`src/rtl/row_clear_seq.sv`:
```
// In-place line-clear engine: drops full rows, shifts survivors down, zero-fills the top.
// Optional ROW_CLEAR_SCORE_EN adds a registered score_inc output.
module row_clear_seq #(
  parameter int ROWS = 22,
  parameter int COLS = 10,
  parameter int AW   = $clog2(ROWS),
  parameter int CW   = $clog2(ROWS + 1)
) (
  input  logic            Clk,
  input  logic            Reset,
  input  logic            start,
  input  logic [ROWS-1:0] full_rows,
  output logic            busy,
  output logic            done,
  output logic [CW-1:0]   clear_count,
  output logic [AW-1:0]   rd_addr,
  input  logic [COLS-1:0] rd_data,
  output logic            wr_en,
  output logic [AW-1:0]   wr_addr,
  output logic [COLS-1:0] wr_data
`ifdef ROW_CLEAR_SCORE_EN
  ,
  output logic [10:0]     score_inc
`endif
);

  typedef enum logic [2:0] {
    IDLE, SCAN, WRITE, FILL, DONE
  } state_t;

  localparam logic [AW-1:0] LAST  = AW'(ROWS - 1);
  localparam logic [CW-1:0] WLAST = CW'(ROWS - 1);

  state_t          state;
  logic [ROWS-1:0] mask;
  logic [AW-1:0]   r;
  logic [AW-1:0]   rd_q;
  logic [CW-1:0]   w;
  logic [CW-1:0]   cnt;

  logic          at_last;
  logic          in_place;
  logic          enter_done;
  logic [CW-1:0] w_inc;

  assign at_last  = (r == LAST);
  assign in_place = (CW'(r) == w);
  assign w_inc    = w + 1'b1;

  // Only an in-place top row or the last fill write can end the run.
  assign enter_done =
    (state == SCAN && !mask[r] && in_place && at_last) ||
    (state == FILL && w == WLAST);

  assign busy    = (state != IDLE);
  assign done    = (state == DONE);
  assign wr_en   = (state == WRITE) || (state == FILL);
  assign wr_addr = w[AW-1:0];
  assign wr_data = (state == WRITE) ? rd_data : '0;
  assign rd_addr = (state == SCAN) ? r : rd_q;

  always_ff @(posedge Clk or posedge Reset) begin
    if (Reset) begin
      state <= IDLE;
      mask  <= '0;
      r     <= '0;
      w     <= '0;
      cnt   <= '0;
      rd_q  <= '0;
    end else begin
      rd_q <= rd_addr;
      unique case (state)
        IDLE: if (start) begin
          mask  <= full_rows;
          r     <= '0;
          w     <= '0;
          cnt   <= '0;
          state <= SCAN;
        end
        SCAN: begin
          if (mask[r]) begin
            cnt <= cnt + 1'b1;
            r   <= r + 1'b1;
            if (at_last) state <= FILL;
          end else if (in_place) begin
            r <= r + 1'b1;
            w <= w_inc;
            if (at_last) state <= DONE;
          end else begin
            state <= WRITE;
          end
        end
        WRITE: begin
          r     <= r + 1'b1;
          w     <= w_inc;
          state <= at_last ? FILL : SCAN;
        end
        FILL: begin
          w <= w_inc;
          if (enter_done) state <= DONE;
        end
        DONE:    state <= IDLE;
        default: state <= IDLE;
      endcase
    end
  end

`ifdef ROW_CLEAR_SCORE_EN
  function automatic logic [10:0] score_of(input logic [CW-1:0] c);
    if (c == '0)            return 11'd0;
    else if (c == CW'(1))   return 11'd40;
    else if (c == CW'(2))   return 11'd100;
    else if (c == CW'(3))   return 11'd300;
    else                    return 11'd1200;
  endfunction
`endif

  always_ff @(posedge Clk or posedge Reset) begin
    if (Reset) begin
      clear_count <= '0;
`ifdef ROW_CLEAR_SCORE_EN
      score_inc   <= '0;
`endif
    end else if (enter_done) begin
      clear_count <= cnt;
`ifdef ROW_CLEAR_SCORE_EN
      score_inc   <= score_of(cnt);
`endif
    end
  end

endmodule

```
`config.mk`:
```
export PLATFORM = asap7
export DESIGN_NAME = row_clear_seq
export DESIGN_NICKNAME = d
export VERILOG_FILES = /design/src/rtl/row_clear_seq.sv
export SDC_FILE = /design/constraint.sdc
export NUM_CORES = 1
export LEC_CHECK = 0
export ABC_AREA = 1
export BUFFER_PORTS_ARGS = -buffer_cell BUFx4_ASAP7_75t_R
export CORE_MARGIN = 1
export CORE_UTILIZATION = 45
export CORNER = TC
export CTS_CLUSTER_SIZE = 28
export DETAILED_ROUTE_END_ITERATION = 8
export HOLD_SLACK_MARGIN = 6.0
export PLACE_DENSITY = 0.68
export SETUP_SLACK_MARGIN = 5.0
export SLEW_MARGIN = 10
export SYNTH_ARGS = -nofsm -noshare
export SYNTH_HDL_FRONTEND = slang
export SYNTH_SLANG_ARGS = --single-unit
```
`constraint.sdc`:
```
# times in ps, capacitances in fF
create_clock -name Clk -period 930 [get_ports Clk]
set_clock_uncertainty 20 [all_clocks]
set_input_delay 46.5 -clock Clk [delete_from_list [all_inputs] [get_ports Clk]]
set_output_delay 46.5 -clock Clk [all_outputs]
set_load 5 [all_outputs]
```
`asap7_excerpts/config.mk`:
```
# From asap7/config.mk (excerpt)
# A value set with ?= is a default, which the design's own settings replace.
export DONT_USE_CELLS          = *x1p*_ASAP7* *xp*_ASAP7*
export DONT_USE_CELLS          += SDF* ICG*
export IO_PLACER_H             ?= M4
export IO_PLACER_V             ?= M5
export MIN_ROUTING_LAYER       ?= M2
export MIN_CLK_ROUTING_LAYER   ?= M4
export MAX_ROUTING_LAYER       ?= M7
```
`asap7_excerpts/tech.lef`:
```
# From asap7/lef/asap7_tech_1x_201209.lef (excerpt)
LAYER M2
  TYPE ROUTING ;
  DIRECTION HORIZONTAL ;
  WIDTH 0.018 ;
  PITCH 0.045 0.036 ;
END M2
LAYER M3
  TYPE ROUTING ;
  DIRECTION VERTICAL ;
  PITCH 0.036 ;
  WIDTH 0.018 ;
END M3
LAYER M4
  TYPE ROUTING ;
  DIRECTION HORIZONTAL ;
  PITCH 0.048 ;
  WIDTH 0.024 ;
END M4
LAYER M5
  TYPE ROUTING ;
  DIRECTION VERTICAL ;
  PITCH 0.048 ;
  WIDTH 0.024 ;
END M5
LAYER M6
  TYPE ROUTING ;
  DIRECTION HORIZONTAL ;
  PITCH 0.064 ;
  WIDTH 0.032 ;
END M6
LAYER M7
  TYPE ROUTING ;
  DIRECTION VERTICAL ;
  PITCH 0.064 ;
  WIDTH 0.032 ;
  TYPE ROUTING ;
  DIRECTION VERTICAL ;
END M7
# From asap7/lef/asap7sc7p5t_28_R_1x_220121a.lef (excerpt)
SITE asap7sc7p5t
  CLASS CORE ;
  SIZE 0.054 BY 0.270 ;
END asap7sc7p5t
```
`asap7_excerpts/setRC.tcl`:
```
# From asap7/setRC.tcl (excerpt)
# kohm/um and fF/um, for estimates until the routed wires are extracted.
set_layer_rc -layer M2 -resistance 4.62311E-02 -capacitance 1.84542E-01
set_layer_rc -layer M3 -resistance 3.63251E-02 -capacitance 1.53955E-01
set_layer_rc -layer M4 -resistance 2.03083E-02 -capacitance 1.89434E-01
set_layer_rc -layer M5 -resistance 1.93005E-02 -capacitance 1.71593E-01
set_layer_rc -layer M6 -resistance 1.18619E-02 -capacitance 1.76146E-01
set_layer_rc -layer M7 -resistance 1.25311E-02 -capacitance 1.47030E-01
set_wire_rc -signal -resistance 3.23151E-02 -capacitance 1.73323E-01
set_wire_rc -clock -resistance 5.13971E-02 -capacitance 1.44549E-01
```
`asap7_excerpts/cells.lib`:
```
/* Excerpt of the cell library that the flow read, with its values unchanged. It holds, for a
   selection of cell families, the type with the most instances after synthesis of run 1. It also
   covers part of the worst setup path after synthesis of run 1. Some of that path's arcs have their
   delay table, in full. The other tables are samples, cut to their first index points. Units and
   nominal conditions, the same in each file, are given once. Everything else is left out. */
/* asap7/lib/NLDM/asap7sc7p5t_AO_RVT_TT_nldm_211120.lib.gz */
library (asap7sc7p5t_AO_RVT_TT_nldm_211120) {
  delay_model : table_lookup;
  capacitive_load_unit (1,ff);
  leakage_power_unit : "1pW";
  time_unit : "1ps";
  voltage_unit : "1V";
  nom_temperature : 25;
  nom_voltage : 0.7;
  operating_conditions (PVT_0P7V_25C) {
    process : 1;
    temperature : 25;
    voltage : 0.7;
  }
  power_lut_template (power_template_7x7_x1) {
    variable_1 : input_transition_time;
    variable_2 : total_output_net_capacitance;
  }
  cell (AO21x1_ASAP7_75t_R) {
    area : 0.08748;
    leakage_power () {
      value : 121.333;
    }
    pin (Y) {
      direction : output;
      function : "(A1 * A2) + (B)";
      internal_power () {
        related_pin : "B";
        when : "(!A1 * !A2)";
        rise_power (power_template_7x7_x1) {
          index_1 ("5, 10, 20");
          index_2 ("0.72, 1.44, 2.88");
          values ( \
            "0.101072, 0.105126, 0.108445", \
            "0.096912, 0.100737, 0.104178", \
            "0.092836, 0.0960597, 0.100402" \
          );
        }
      }
    }
    pin (A1) {
      direction : input;
      capacitance : 0.556025;
      rise_capacitance : 0.556025;
      fall_capacitance : 0.547479;
    }
    pin (A2) {
      direction : input;
      capacitance : 0.57002;
      rise_capacitance : 0.57002;
      fall_capacitance : 0.56961;
    }
    pin (B) {
      direction : input;
      capacitance : 0.570737;
      rise_capacitance : 0.56451;
      fall_capacitance : 0.570737;
    }
  }
}
/* asap7/lib/NLDM/asap7sc7p5t_INVBUF_RVT_TT_nldm_220122.lib.gz */
library (asap7sc7p5t_INVBUF_RVT_TT_nldm_211120) {
  lu_table_template (delay_template_7x7_x1) {
    variable_1 : input_net_transition;
    variable_2 : total_output_net_capacitance;
  }
  cell (BUFx12f_ASAP7_75t_R) {
    area : 0.26244;
    pin (Y) {
      direction : output;
      function : "A";
      timing () {
        related_pin : "A";
        timing_sense : positive_unate;
        timing_type : combinational;
        cell_fall (delay_template_7x7_x1) {
          index_1 ("5, 10, 20, 40, 80, 160, 320");
          index_2 ("5.76, 11.52, 23.04, 46.08, 92.16, 184.32, 368.64");
          values ( \
            "16.2531, 18.6136, 22.5512, 29.5339, 42.7988, 68.9533, 121.104", \
            "18.1214, 20.4883, 24.4453, 31.4325, 44.7167, 70.8636, 122.995", \
            "21.6225, 23.9807, 27.9103, 34.9016, 48.1752, 74.3416, 126.496", \
            "27.5888, 30.0249, 34.0631, 41.1239, 54.4568, 80.5981, 132.747", \
            "35.7581, 38.3931, 42.6129, 49.87, 63.2443, 89.4197, 141.538", \
            "46.9161, 49.8208, 54.4359, 61.9201, 75.4442, 101.596, 153.748", \
            "62.2664, 65.6266, 70.7808, 78.7848, 92.6449, 118.666, 170.649" \
          );
        }
      }
    }
    pin (A) {
      direction : input;
      capacitance : 2.34288;
      rise_capacitance : 2.34288;
      fall_capacitance : 2.34141;
    }
  }
}
/* asap7/lib/NLDM/asap7sc7p5t_SEQ_RVT_TT_nldm_220123.lib */
library (asap7sc7p5t_SEQ_RVT_TT_nldm_220123) {
  power_lut_template (passive_power_template_7x1) {
    variable_1 : input_transition_time;
  }
  cell (DFFASRHQNx1_ASAP7_75t_R) {
    area : 0.37908;
    leakage_power () {
      value : 288.555;
    }
    pin (QN) {
      direction : output;
      function : "IQN";
    }
    pin (CLK) {
      direction : input;
      capacitance : 0.462899;
      rise_capacitance : 0.462899;
      fall_capacitance : 0.461096;
      internal_power () {
        when : "(!D * !RESETN * !SETN * !QN)";
        rise_power (passive_power_template_7x1) {
          index_1 ("5, 10, 20");
          values ( \
            "0.267014, 0.264108, 0.259228" \
          );
        }
      }
    }
    pin (D) {
      direction : input;
      capacitance : 0.561679;
      rise_capacitance : 0.561679;
      fall_capacitance : 0.558755;
    }
    pin (RESETN) {
      direction : input;
      capacitance : 0.73979;
      rise_capacitance : 0.73979;
      fall_capacitance : 0.737324;
    }
    pin (SETN) {
      direction : input;
      capacitance : 1.07945;
      rise_capacitance : 1.07724;
      fall_capacitance : 1.07945;
    }
    ff (IQN,IQNN) {
      clear : "!SETN";
      clocked_on : "CLK";
      next_state : "!D";
      preset : "!RESETN";
    }
  }
}
/* asap7/lib/NLDM/asap7sc7p5t_SIMPLE_RVT_TT_nldm_211120.lib.gz */
library (asap7sc7p5t_SIMPLE_RVT_TT_nldm_211120) {
  lu_table_template (delay_template_7x7_x1) {
    variable_1 : input_net_transition;
    variable_2 : total_output_net_capacitance;
  }
  cell (NAND2x2_ASAP7_75t_R) {
    area : 0.1458;
    pin (Y) {
      direction : output;
      function : "(!A) + (!B)";
      timing () {
        related_pin : "B";
        timing_sense : negative_unate;
        timing_type : combinational;
        cell_rise (delay_template_7x7_x1) {
          index_1 ("5, 10, 20, 40, 80, 160, 320");
          index_2 ("1.44, 2.88, 5.76, 11.52, 23.04, 46.08, 92.16");
          values ( \
            "8.55846, 11.6375, 17.5814, 29.141, 52.0179, 97.6616, 188.907", \
            "10.295, 13.3457, 19.2224, 30.8196, 53.7091, 99.3381, 190.594", \
            "13.4508, 16.9193, 22.8014, 34.3481, 57.3793, 103.087, 194.19", \
            "17.9853, 22.6464, 30.0821, 42.0118, 64.8345, 110.384, 201.503", \
            "24.4276, 30.8978, 40.9095, 56.0028, 79.8764, 125.16, 216.191", \
            "33.6499, 42.5444, 56.2274, 77.4247, 108.551, 155.981, 247.081", \
            "47.8284, 59.1631, 78.1231, 107.036, 149.713, 212.42, 307.624" \
          );
        }
      }
    }
    pin (A) {
      direction : input;
      capacitance : 1.92205;
      rise_capacitance : 1.92205;
      fall_capacitance : 1.84754;
    }
    pin (B) {
      direction : input;
      capacitance : 2.03952;
      rise_capacitance : 2.03814;
      fall_capacitance : 2.03952;
    }
  }
  cell (NOR2x1_ASAP7_75t_R) {
    area : 0.08748;
    leakage_power () {
      value : 82.0628;
    }
    pin (Y) {
      direction : output;
      function : "(!A * !B)";
      timing () {
        related_pin : "A";
        timing_sense : negative_unate;
        timing_type : combinational;
        cell_rise (delay_template_7x7_x1) {
          index_1 ("5, 10, 20, 40, 80, 160, 320");
          index_2 ("0.72, 1.44, 2.88, 5.76, 11.52, 23.04, 46.08");
          values ( \
            "9.49606, 12.3667, 18.0219, 29.2492, 51.6506, 96.4158, 185.878", \
            "11.0345, 13.9278, 19.6124, 30.8605, 53.2708, 98.0424, 187.542", \
            "13.4771, 16.6966, 22.4117, 33.688, 56.1423, 100.93, 190.424", \
            "16.7342, 20.6124, 27.3509, 39.1046, 61.6119, 106.296, 196.011", \
            "20.8504, 25.9927, 34.468, 48.3573, 72.3288, 116.989, 206.751", \
            "25.2769, 32.434, 43.7216, 61.7229, 90.5384, 138.6, 228.136", \
            "29.8446, 39.6717, 55.2448, 79.5158, 115.908, 174.668, 271.132" \
          );
        }
      }
    }
    pin (A) {
      direction : input;
      capacitance : 1.00136;
      rise_capacitance : 0.963743;
      fall_capacitance : 1.00136;
    }
    pin (B) {
      direction : input;
      capacitance : 1.01718;
      rise_capacitance : 1.01718;
      fall_capacitance : 1.01471;
    }
  }
}
```
# Word level (Yosys, flattened, before mapping)
# Index checks and enable logic that the tools add are counted.
# word_totals
reg_bits	50
input_bits	35
output_inout_bits	28
word_cells	65
# classes
addsub	3
magnitude_cmp	1
eq_ne	15
n_mux	21
n_reduce_logical	18
# op_table
cell	n
$mux W5	7
$pmux W5 S3	2
$mux W3	6
$add A5 B1 Y5 const B	3
$pmux W3 S4	1
$eq A5 B5 Y1 const B	2
$mux W10	1
$pmux W5 S2	1
$reduce_bool A3 Y1	3
$ne A2 B2 Y1 const B	4
$reduce_and A4 Y1	2
$eq A3 B2 Y1 const B	2
$lt A5 B6 Y1 const B	1
$ne A3 B3 Y1 const B	2
$reduce_and A3 Y1	2
$bmux W1 S5	1
$eq A5 B5 Y1	1
$logic_and A1 B1 Y1	4
$eq A3 B1 Y1 const B	1
$eq A3 B3 Y1 const B	1
$logic_not A3 Y1	1
$ne A3 B2 Y1 const B	1
$logic_or A1 B1 Y1	2
$mux W2	1
other kinds (6)	6

# Longest topological paths before layout
# Gate-level depths: netlist of run 1.
# depth
depth_word	9
mapped_depth	14
depth_no_buf	13

# Least setup slack after synthesis of run 1
# Ideal clock, no wire load.
# synth_timing
kind	register to register
start	reg r[0]
end	reg w[0] (netlist: wr_addr[0])
arrival_time_ps	313.0
t_required_ps	885.5
setup_slack_ps	572.5
stages_incl_launch_ff	15
n_path_buf	2
period_less_slack_ps	357.5
cell_sequence	DFFASRHQNx1 -> BUFx12f -> INVx6 -> NOR2x2 -> NAND2x1 -> NAND2x1 -> NOR2x1 -> NOR2x1 -> OAI21x1 -> NAND2x2 -> NAND2x2 -> NAND2x2 -> OR2x2 -> BUFx6f -> OAI21x1
# synth_between
elab_chain_len	4
# synth_lines
element	line	source
from (decl)	36	logic [AW-1:0] r;
from (signal assigned)	83	r <= r + 1'b1;
from (signal assigned)	86	r <= r + 1'b1;
from (signal assigned)	94	r <= r + 1'b1;
$bmux W1 S5	81	if (mask[r]) begin
$mux W1 (implied by the code)	81	
$ne A2 B2 Y1 (no line)	--	
$reduce_and A4 Y1 (no line) (*)	--	
to (signal assigned)	87	w <= w_inc;
to (signal assigned)	95	w <= w_inc;
to (signal assigned)	99	w <= w_inc;
to (decl)	38	logic [CW-1:0] w;
# Every way passes the cells marked *; elsewhere a longest branch is shown, timed or not. The select of a mux whose other input is x is not followed.
# A chain may end at the register's enable or synchronous reset.

# Worst setup path after layout of run 1
# layout_timing
start	reg state[0]
end	reg cnt[2]
# layout_between
elab_chain_len	3
# layout_lines
element	line	source
from (decl)	34	state_t state;
from (signal assigned)	96	state <= at_last ? FILL : SCAN;
$eq A3 B1 Y1 or $logic_not A3 Y1 (tied branches)	72	unique case (state)
$ne A2 B1 Y1 (no line), or another cell as far along	--	
$reduce_and A3 Y1 (no line)	--	
to (signal assigned)	82	cnt <= cnt + 1'b1;
to (decl)	39	logic [CW-1:0] cnt;
# Parallel ways exist; a longest one is shown, timed or not.

# Cells and area after synthesis of run 1, for the excerpt's cell types
# synth_cell_usage
cell_type	n	total_area_um2
AO21x1	55	4.811
DFFASRHQNx1	50	18.954
NOR2x1	49	4.287
NAND2x2	4	0.583
BUFx12f	2	0.525
types not in the excerpt (23)	178	15.586
total	338	44.746

# Slew, load and delay along the worst setup path after synthesis of run 1
# Ideal clock, no wire load.
# synth_launch
kind	register to register
launch_clock_arrival_ps	0.0
# synth_path_arcs
cell_type	pins	edges	in_slew_ps	load_cap_fF	cell_delay_ps
DFFASRHQNx1	CLK to QN	rise to fall	0.0	2.34	62.1
BUFx12f	A to Y	fall to fall	34.3	9.24	27.3
INVx6	A to Y	fall to rise	11.6	8.19	11.7
NOR2x2	B to Y	rise to fall	15.1	2.54	12.7
NAND2x1	B to Y	fall to rise	16.5	0.99	13.5
NAND2x1	A to Y	rise to fall	16.7	1.00	11.0
NOR2x1	A to Y	fall to rise	12.5	0.96	12.7
NOR2x1	A to Y	rise to fall	18.1	1.10	14.5
OAI21x1	A1 to Y	fall to rise	14.9	3.33	23.8
NAND2x2	B to Y	rise to fall	36.8	4.15	19.1
NAND2x2	B to Y	fall to rise	22.7	4.60	21.3
NAND2x2	B to Y	rise to fall	36.2	6.41	23.4
OR2x2	B to Y	fall to fall	29.0	1.20	29.4
BUFx6f	A to Y	fall to fall	11.1	4.76	19.6
OAI21x1	A2 to Y	fall to rise	10.1	0.56	11.1
# synth_capture
arrival_time_ps	313.0
t_required_ps	885.5
setup_slack_ps	572.5

==> impl_results.md, run 1 <==
- Placed cells: 503
- Clk root buf: BUFx2
- First-pass GRT wire length: 1430 um
- Post-synthesis cell count: 338
- Setup TNS: 0 ps
- Slew at the pin closest to its max-slew limit: 223 ps
- GRT overflow: 0
- IO Count: 63
- Synthesized flop and latch total: 50
- Routed vias/inst: 5.95
- Inserted Clock Buffers: 5
- Placer Congestion: 0.552
- CTS tree: built
- Final ANT Viol Nets: 0
- Critical path arrival: 491 ps
- First-pass iteration count of the detailed router: 3
- RSZ-0062 raised after global routing: no
- Min-Delay Path Class: in -> reg
- Register area share after synthesis: 0.424
- H-tree Lvls: 2
- Min Tclk post-route: 471 ps
- VDD IR max: 1870 uV
- Port Buffers: 62
- Final hold viol count: 0
- Main flop type after synthesis: DFFASRHQNx1
- Clk sinks: 50
- Final net count: 504
- Initial core utilization: 0.463
- Hold buffers post-CTS: 31
- Slew margin rel.: 0.303
- Area leader, netlist: DFFASRHQNx1
- Max cap viols: 0
- Worst slack, placed: 469 ps
- Number of max-slew violations in the final report: 0
- All-Layer GR Usage: 0.0747
- CTS-repair resized insts: 0
- Worst EP required: 951 ps
- Cell with the most instances after synthesis: AO21x1
- Final Non-Filler Cells: 541
- Area Overhead vs Synth: 25.6%
- Part of the cycle the worst path needs: 0.506
- Vias: 3,219
- Starting DRT DRC Count: 81
- Total wire length: 852 um
- DIE WIDTH: 12.0 um
- CORE AREA: 96.6 um^2
- Final HPWL DP: 649 um
- Final setup fails: 0
- Final hold slack: 16.2 ps
- Library cells used by synthesis: 28
- Critical Path Sink Type: flop
- Warnings, synthesis: 1
- Fmax: 2.12 GHz
- Power Dens Cells: 5970 nW/um^2
- Synthesized cell area: 44.7 um^2
- DR WL/cell: 1.57 um
- Commonest cells post-synth: AO21x1 (55), DFFASRHQNx1 (50), NOR2x1 (49), INVx1 (41), OAI21x1 (21)
- Vias in the first global route: 3,044
- CP Class: reg -> reg
- Die ar.: 143 um^2
- Row Count: 36
- Crit Path Max Fanout: 20
- Worst skew pair latency: 58 ps
- Pleak: 0.0407 uW
- Clock slew at reported path FFs: 44 ps
- Status: finished clean
- CTS Buffer Depth: 2
- Chip Height: 12.0 um
- Fraction of layout cells with a size suffix above 1: 0.303
- CP Launch Type: flop
- Mean Syn Cell Area: 0.132 um^2
- Final setup margin: 459 ps
- Pin count of the biggest net entering global routing: 51
- Top post-synthesis cells by area: DFFASRHQNx1 (42%), AO21x1 (11%), NOR2x1 (9.6%)
- Postcts setup bufs: 0
- Antenna Cells: 0
- Drt drc: 0
- Top cell type's share of synthesized area: 0.424
- Fraction of registers with async set/reset: 1.00
[critical path, cell delays in order (launching register included)]
cell and delay, ps:
DFFASRHQNx1 85, NAND2x1 24, NOR2x1 69, AND2x2 77, INVx1 72, NAND2x2 45
INVx2 22, NOR2x1 13, AO21x1 17
[cell families (layout without fill, tap and decap cells)]
kind of cell           Yosys count  count (layout)  synth area share
AND/OR/NAND/NOR                124             124             0.254
AO/OA/AOI/OAI                   93              93             0.207
buffers and inverters           63             145            0.0893
flip-flops                      50              50             0.424
XOR/XNOR                         7               7            0.0251
other                            1              50          0.000978
[state kept, by name, indices dropped and copies added, names as in the netlist]
| register | flops |
|---|---|
| clear_count | 5 |
| cnt | 5 |
| mask | 22 |
| r | 5 |
| rd_q | 5 |
| state | 3 |
| wr_addr | 5 |
[per-stage QoR]
step / instance area (um^2) / util / power (uW)
finish: 56.2 / 0.582 / 335
global route: 56.2 / 0.582 / 350
CTS: 56.2 / 0.582 / 338
detailed placement: 53.4 / 0.553 / 309
global placement: 53.4 / 0.553 / 308
floorplan: 46.9 / - / 288
[power breakdown]
part	total, uW	leakage, uW	switching, uW	internal, uW
clock network	26.5	0.000512	19.4	7.11
logic	205	0.0317	118	86.8
registers	104	0.00848	24.6	79.0
[routing by layer]
layer / track usage / up-vias / routed length, um
M7: 0 / - / 0
M6: 0 / 0 / 0
M5: 0.0229 / 0 / 26
M4: 0.0210 / 24 / 66
M3: 0.138 / 155 / 393
M2: 0.186 / 1750 / 366
M1: - / 1290 / -
[cell usage in the layout, fill, tap and decap left out, drive strengths merged]
cell and n:
NAND3 2, AOI21 12, INV 46, NAND2 24
XOR2 4, AND3 20, AND4 1, OR2 1
OAI21 21, NOR2 50, AO21 55, OR5 3
DFFASRHQN 50, XNOR2 3, BUF 99, TIEHI 50
OR3 3, OA21 4, AOI211 1, AND2 20
[final cells by class]
cell class	count	area [um^2]
clock inverters	1	0.0875
tie cells	50	2.19
flip-flops and latches	50	19.0
fillers	535	40.4
repair buffers	93	8.59
inverters	45	2.10
clock buffers	6	0.437
well taps	72	2.10
multi-input cells	224	21.8
[worst paths after layout]
path,slack [ps],endpoint,from,cells after the start
min in group asynchronous,18,clear_count[1]$_DFFE_PP0P_,Reset,2
min reg2reg,33,rd_q[4]$_DFF_PP0_,rd_q[4]$_DFF_PP0_,1
max reg2reg,459,cnt[2]$_DFFE_PP0P_,state[0]$_DFFE_PP0P_,8
min,16,mask[5]$_DFFE_PP0P_,full_rows[5],4
max in group asynchronous,821,mask[20]$_DFFE_PP0P_,Reset,2
max,459,cnt[2]$_DFFE_PP0P_,state[0]$_DFFE_PP0P_,8
Power figures use the tool's default switching activity.
==> run 2, diff against run 1 <==
==> constraint.sdc (replaced) <==
# times in ps, capacitances in fF
create_clock -name Clk -period 455 [get_ports Clk]
set_clock_uncertainty 20 [all_clocks]
set_input_delay 22.75 -clock Clk [delete_from_list [all_inputs] [get_ports Clk]]
set_output_delay 22.75 -clock Clk [all_outputs]
set_load 5 [all_outputs]
==> impl_results.md, run 2 (same netlist as run 1, synthesis figures left out) <==
- Final Non-Filler Cells: 585 (was 541)
- Slew at the pin closest to its max-slew limit: 220 ps (was 223 ps)
- CTS tree: built (unchanged)
- PnR Total Power: 716 uW (was 335 uW)
- Hold buffers post-CTS: 68 (was 31)
- Final setup fails: 0 (unchanged)
- Fmax: 2.46 GHz (was 2.12 GHz)
- Postcts setup bufs: 0 (unchanged)
- Setup TNS: 0 ps (unchanged)
- Status: finished clean (unchanged)
- Slew margin rel.: 0.314 (was 0.303)
- Min-Delay Path Class: in -> reg (unchanged)
- Critical Path Sink Type: flop (unchanged)
- Part of the cycle the worst path needs: 0.894 (was 0.506)
- VDD IR max: 4870 uV (was 1870 uV)
- Final net count: 548 (was 504)
- Multi-input logic area: 21.8 um^2 (unchanged)
- Pleak: 0.0451 uW (was 0.0407 uW)
- Chip Height: 12.0 um (unchanged)
- Placer Congestion: 0.538 (was 0.552)
- Final Util: 0.617 (was 0.582)
- Worst EP required: 474 ps (was 951 ps)
- RSZ-0062 raised after global routing: no (unchanged)
- Fraction of layout cells with a size suffix above 1: 0.363 (was 0.303)
- Critical Path Max Stage Delay: 98 ps (was 85 ps)
- Vias in the first global route: 3,288 (was 3,044)
- Power Dens Cells: 12,000 nW/um^2 (was 5970 nW/um^2)
- DR WL/cell: 1.52 um (was 1.57 um)
- Final hold viol count: 0 (unchanged)
- CTS Buffer Depth: 2 (unchanged)
- CORE AREA: 96.6 um^2 (unchanged)
- Starting DRT DRC Count: 88 (was 81)
- Area Overhead vs Synth: 33.2% (was 25.6%)
- Pin count of the biggest net entering global routing: 51 (unchanged)
- Critical path arrival: 426 ps (was 491 ps)
- First-pass iteration count of the detailed router: 3 (unchanged)
- Clk sinks: 50 (unchanged)
- Biggest register: mask (unchanged)
- All-Layer GR Usage: 0.0775 (was 0.0747)
- Worst skew pair latency: 58 ps (about the same)
- M4 wire len: 75 um (was 66 um)
- Min Tclk post-route: 407 ps (was 471 ps)
- Antenna Cells: 0 (unchanged)
- Initial core utilization: 0.463 (unchanged)
- Design Area, Final: 59.6 um^2 (was 56.2 um^2)
- Routed vias/inst: 5.85 (was 5.95)
- GRT overflow: 0 (unchanged)
- CP Class: reg -> reg (unchanged)
- Total wire length: 891 um (was 852 um)
- Wire length on M2: 378 um (was 366 um)
- Final HPWL DP: 658 um (was 649 um)
- Max cap viols: 0 (unchanged)
- Inserted Clock Buffers: 5 (unchanged)
- M3 wire length: 413 um (was 393 um)
- Commonest non-fill, non-tap cells in the layout: BUFx2 (73), BUFx4 (62), AO21x1 (55) (was BUFx4 (62), AO21x1 (55), DFFASRHQNx1 (50), TIEHIx1 (50), NOR2x1 (49))
- IO Count: 63 (unchanged)
- Commonest non-fill, non-tap cell in the layout: BUFx2 (was BUFx4)
- CP cell instances: BUFx3 > AND2x2 > AOI211x1 > NOR2x1 > NOR2x1 > OAI21x1 > NAND2x2 > NAND2x2 > NAND2x2 > INVx2 > NOR2x1 > AO21x1 (was NAND2x1 > NOR2x1 > AND2x2 > INVx1 > NAND2x2 > INVx2 > NOR2x1 > AO21x1)
- Final ANT Viol Nets: 0 (unchanged)
- Clk root buf: BUFx2 (unchanged)
- H-tree Lvls: 2 (unchanged)
- FILL cells: 541 (was 535)
- Placed cell area: 54.0 um^2 (was 53.4 um^2)
- Crit Path Max Fanout: 12 (was 20)
- First-pass GRT wire length: 1510 um (was 1430 um)
- Number of max-slew violations in the final report: 0 (unchanged)
- Die ar.: 143 um^2 (unchanged)
- Max reg flops: 22 (unchanged)
- Row Count: 36 (unchanged)
- DIE WIDTH: 12.0 um (unchanged)
- CTS-repair resized insts: 0 (unchanged)
- Placed cells: 510 (was 503)
- Drt drc: 0 (unchanged)
- Vias: 3,423 (was 3,219)
- CP Launch Type: flop (unchanged)
- Port Buffers: 62 (unchanged)
- Clock slew at reported path FFs: 45 ps (was 44 ps)
- Slowest cell on the critical path: DFFASRHQNx1 (unchanged)
- Register area: 19.0 um^2 (unchanged)
[run 2: final cells by class]
type / count / area share
multi-input cells: 224 / 0.365
inverters: 45 / 0.0352
clock inverters: 1 / 0.00122
well taps: 72 / 0.0352
repair buffers: 137 / 0.200
tie cells: 50 / 0.0367
flip-flops and latches: 50 / 0.318
clock buffers: 6 / 0.00905
[run 2: where the power goes]
group | switching, uW | internal (uW)
logic | 261 | 195
clock network | 39.8 | 19.6
registers | 38.9 | 161
[run 2: path summary, 6_finish.rpt]
check	start	end	slack, ps	depth (start not counted)
min in group asynchronous	Reset	clear_count[3]$_DFFE_PP0P_	14	3
max reg2reg	r[0]$_DFFE_PP0P_	cnt[4]$_DFFE_PP0P_	48	12
min reg2reg	rd_q[4]$_DFF_PP0_	rd_q[4]$_DFF_PP0_	32	1
min	full_rows[12]	mask[12]$_DFFE_PP0P_	14	5
max	r[0]$_DFFE_PP0P_	cnt[4]$_DFFE_PP0P_	48	12
max in group asynchronous	Reset	mask[20]$_DFFE_PP0P_	357	3
[run 2: worst max-delay path: cells and delay by family (launching register included)]
kind                   cells  cell delay (ps)
DFF                        1               98
AOI/OAI and AO/OA          3               53
and+or+nand+nor            7              144
buffers and inverters      2               68
[run 2: per-stage QoR]
stage / hold WS, ps / worst slack [ps]
final: 13.6 / 48.2
after global routing: 10.8 / 32.9
after CTS: 12.5 / 50.5
after detailed placement: 34.7 / 61.1
after global placement: 34.2 / 67.1
after floorplan: 10.7 / 97.5
[run 2: metal layers]
metal	track usage	up-vias	share of wire
M1	-	1378	-
M2	0.194	1837	0.42
M3	0.148	185	0.46
M4	0.0199	23	0.084
M5	0.0186	0	0.026
M6	0	0	0
M7	0	-	0
==> run 3, diff against run 2 <==
--- a/config.mk
+++ b/config.mk
@@ -5,12 +5,10 @@
 export SDC_FILE = /design/constraint.sdc
 export NUM_CORES = 1
 export LEC_CHECK = 0
-export ABC_AREA = 1
 export BUFFER_PORTS_ARGS = -buffer_cell BUFx4_ASAP7_75t_R
 export CORE_MARGIN = 1
 export CORE_UTILIZATION = 45
 export CORNER = TC
-export CTS_CLUSTER_SIZE = 28
 export DETAILED_ROUTE_END_ITERATION = 8
 export HOLD_SLACK_MARGIN = 6.0
 export PLACE_DENSITY = 0.68
==> impl_results.md, run 3 <==
- Fraction of layout cells with a size suffix above 1: 0.502 (was 0.363)
- Routed vias/inst: 5.95 (was 5.85)
- Max Used Layer: M5 (unchanged)
- Starting DRT DRC Count: 73 (was 88)
- Register area share after synthesis: 0.448 (was 0.424)
- Port Buffers: 62 (unchanged)
- Clk sinks: 50 (unchanged)
- Part of the cycle the worst path needs: 0.936 (was 0.894)
- Post-synthesis cell count: 295 (was 338)
- Row Count: 35 (was 36)
- R2r endpoint: cnt[4]$_DFFE_PP0P_ (unchanged)
- Max cap viols: 0 (unchanged)
- CP Class: reg -> reg (unchanged)
- Worst skew pair latency: 61 ps (was 58 ps)
- Commonest non-fill, non-tap cells in the layout: BUFx2 (74), BUFx4 (62), DFFASRHQNx1 (50), TIEHIx1 (50), NAND2x1 (41) (was BUFx2 (73), BUFx4 (62), AO21x1 (55))
- DR WL/cell: 1.55 um (was 1.52 um)
- Chip Height: 11.7 um (was 12.0 um)
- Number of max-slew violations in the final report: 0 (unchanged)
- Placed cells: 465 (was 510)
- Final Non-Filler Cells: 542 (was 585)
- Synthesized cell area: 42.3 um^2 (was 44.7 um^2)
- M4 wire len: 57 um (was 75 um)
- CP top delay family: compound AO/OA/AOI/OAI gates (was simple AND/OR/NAND/NOR gates)
- Library cells used by synthesis: 38 (was 28)
- Worst Setup EP: cnt[4]$_DFFE_PP0P_ (unchanged)
- RSZ-0062 raised after global routing: no (unchanged)
- Cell with the most instances after synthesis: DFFASRHQNx1 (was AO21x1)
- Final ANT Viol Nets: 0 (unchanged)
- Critical path arrival: 449 ps (was 426 ps)
- Commonest non-fill, non-tap cell in the layout: BUFx2 (unchanged)
- Area Overhead vs Synth: 35.9% (was 33.2%)
- Top post-synthesis cells by area: DFFASRHQNx1 (45%), NAND2x1 (8.5%), OA21x2 (7.7%) (was DFFASRHQNx1 (42%), AO21x1 (11%), NOR2x1 (9.6%))
- Fmax: 2.35 GHz (was 2.46 GHz)
- Reg2Reg Setup Slack: 29 ps (was 48 ps)
- Top cell type's share of synthesized area: 0.448 (was 0.424)
- Critical Path Sink Type: flop (unchanged)
- CTS Buffer Depth: 2 (unchanged)
- Total wire length: 840 um (was 891 um)
- Reg2Reg Depth: 8 (was 12)
- Drt drc: 0 (unchanged)
- Biggest register: mask (unchanged)
- Power Dens Cells: 15,400 nW/um^2 (was 12,000 nW/um^2)
- Antenna Cells: 0 (unchanged)
- CTS-repair resized insts: 0 (unchanged)
- Initial core utilization: 0.463 (about the same)
- Area leader, netlist: DFFASRHQNx1 (unchanged)
- CORE AREA: 91.3 um^2 (was 96.6 um^2)
- Vias in the first global route: 3,134 (was 3,288)
- Critical Path Max Stage Delay: 106 ps (was 98 ps)
- Stages on the worst setup path: 8 (was 12)
- H-tree Lvls: 2 (unchanged)
- Worst EP required: 478 ps (was 474 ps)
- CP cell instances: INVx3 > AO21x1 > OR5x1 > OA211x2 > AO21x2 > BUFx3 > OAI21x1 > AND3x2 (was BUFx3 > AND2x2 > AOI211x1 > NOR2x1 > NOR2x1 > OAI21x1 > NAND2x2 > NAND2x2 > NAND2x2 > INVx2 > NOR2x1 > AO21x1)
- Pleak: 0.0437 uW (was 0.0451 uW)
- First-pass GRT wire length: 1410 um (was 1510 um)
- Min-Delay Path Class: in -> reg (unchanged)
- Critical path buffers and inverters: 2 (unchanged)
- GRT overflow: 0 (unchanged)
- Slowest cell on the critical path: DFFASRHQNx1 (unchanged)
- Clock slew at reported path FFs: 53 ps (was 45 ps)
- Final net count: 506 (was 548)
- Final hold slack: 8.52 ps (was 13.6 ps)
- Wire length on M2: 303 um (was 378 um)
- Synthesized flop and latch total: 50 (unchanged)
- Fraction of registers with async set/reset: 1.00 (unchanged)
- Mean Syn Cell Area: 0.143 um^2 (was 0.132 um^2)
- Die ar.: 137 um^2 (was 143 um^2)
- Commonest cells post-synth: DFFASRHQNx1 (50), NAND2x1 (41), OA21x2 (32), AND2x2 (27), INVx1 (26) (was AO21x1 (55), DFFASRHQNx1 (50), NOR2x1 (49), INVx1 (41), OAI21x1 (21))
- Placer Congestion: 0.555 (was 0.538)
- Inserted Clock Buffers: 5 (unchanged)
- Status: finished clean (unchanged)
- Pin count of the biggest net entering global routing: 52 (was 51)
- Final HPWL DP: 602 um (was 658 um)
- Max reg flops: 22 (unchanged)
- Final Util: 0.629 (was 0.617)
- Clk root buf: BUFx2 (unchanged)
- CP Launch Type: flop (unchanged)
- Reg2reg start: r[0]$_DFFE_PP0P_ (unchanged)
- IO Count: 63 (unchanged)
- Warnings, synthesis: 1 (unchanged)
- Crit. Startpoint: r[0]$_DFFE_PP0P_ (unchanged)
- Slew margin rel.: 0.328 (was 0.314)
- Slew at the pin closest to its max-slew limit: 215 ps (was 220 ps)
- Vias: 3,223 (was 3,423)
- VDD IR max: 4650 uV (was 4870 uV)
- Final setup fails: 0 (unchanged)
- Min Tclk post-route: 426 ps (was 407 ps)
- All-Layer GR Usage: 0.0784 (was 0.0775)
- Final hold viol count: 0 (unchanged)
- Crit Path Max Fanout: 13 (was 12)
- Main flop type after synthesis: DFFASRHQNx1 (unchanged)
- M3 wire length: 445 um (was 413 um)
- First-pass iteration count of the detailed router: 4 (was 3)
- CTS tree: built (unchanged)
- DIE WIDTH: 11.7 um (was 12.0 um)
- Setup TNS: 0 ps (unchanged)
-- run 3: changes by cell type in the layout (fill, tap and decap cells not counted), moves of 9 or more --
cell     delta
OA211x2     +9
AO21x1     -42
OAI21x1    -12
NAND2x1    +21
OA21x2     +28
NOR2x1     -44
INVx1      -15
AND3x1     -13
-- run 3: worst min path at each step --
stage                             from             endpoint  depth (start not counted)
after CTS                 full_rows[5]  mask[5]$_DFFE_PP0P_                          6
after global routing      full_rows[5]  mask[5]$_DFFE_PP0P_                          6
final                     full_rows[5]  mask[5]$_DFFE_PP0P_                          6
after detailed placement  full_rows[5]  mask[5]$_DFFE_PP0P_                          3
after floorplan           full_rows[5]  mask[5]$_DFFE_PP0P_                          2
after global placement    full_rows[5]  mask[5]$_DFFE_PP0P_                          3
-- run 3: what timing repair did --
action                                 CTS  global route
setup buffers                            0             0
hold buffers                            69             0
setup endpoints to repair                0             0
endpoints found under the hold margin   76             0
-- run 3: per-stage QoR --
step | cell area [um^2] | total power [uW] | worst slack, ps
final | 57.5 | 884 | 29.1
after global routing | 57.5 | 920 | 18.7
after CTS | 57.5 | 885 | 29.8
after detailed placement | 51.8 | 783 | 36.8
after global placement | 51.8 | 779 | 41.4
after floorplan | 44.5 | 700 | 87.5
-- run 3: power by group --
part           total (uW)  internal (uW)  switching [uW]
Combinational         559            284             275
Clock                61.9           15.6            46.3
Sequential            263            204            59.0
Total                 884            504             380
-- run 3: tightest hold or removal path: cells and delay by family --
kind | cells | cell delay [ps]
buffers and inverters | 4 | 75
AOI/OAI and AO/OA | 1 | 7
and+or+nand+nor | 1 | 10
-- run 3: kinds of logic (layout without fill, tap and decap cells) --
family,count (synthesis),count (layout),synth area share
and+or+nand+nor,112,112,0.246
AOI/OAI and AO/OA,83,83,0.220
DFF,50,50,0.448
buffers and inverters,44,172,0.0665
xor gates and xnor gates,5,5,0.0190
other,1,50,0.00103
-- run 3: routing by layer --
layer  GRT usage  vias to the layer above
M1             -                     1294
M2         0.165                     1745
M3         0.170                      141
M4        0.0235                       43
M5        0.0228                        0
M6             0                        0
M7             0                        -
-- run 3: layout make-up --
type	count	area [um^2]
fill	496	33.9
multi-input combinational	200	20.5
sequential	50	19.0
timing repair buffer	136	11.9
tie	50	2.19
tap	70	2.04
inverter	28	1.28
clock buffer	5	0.365
clock inverter	3	0.306
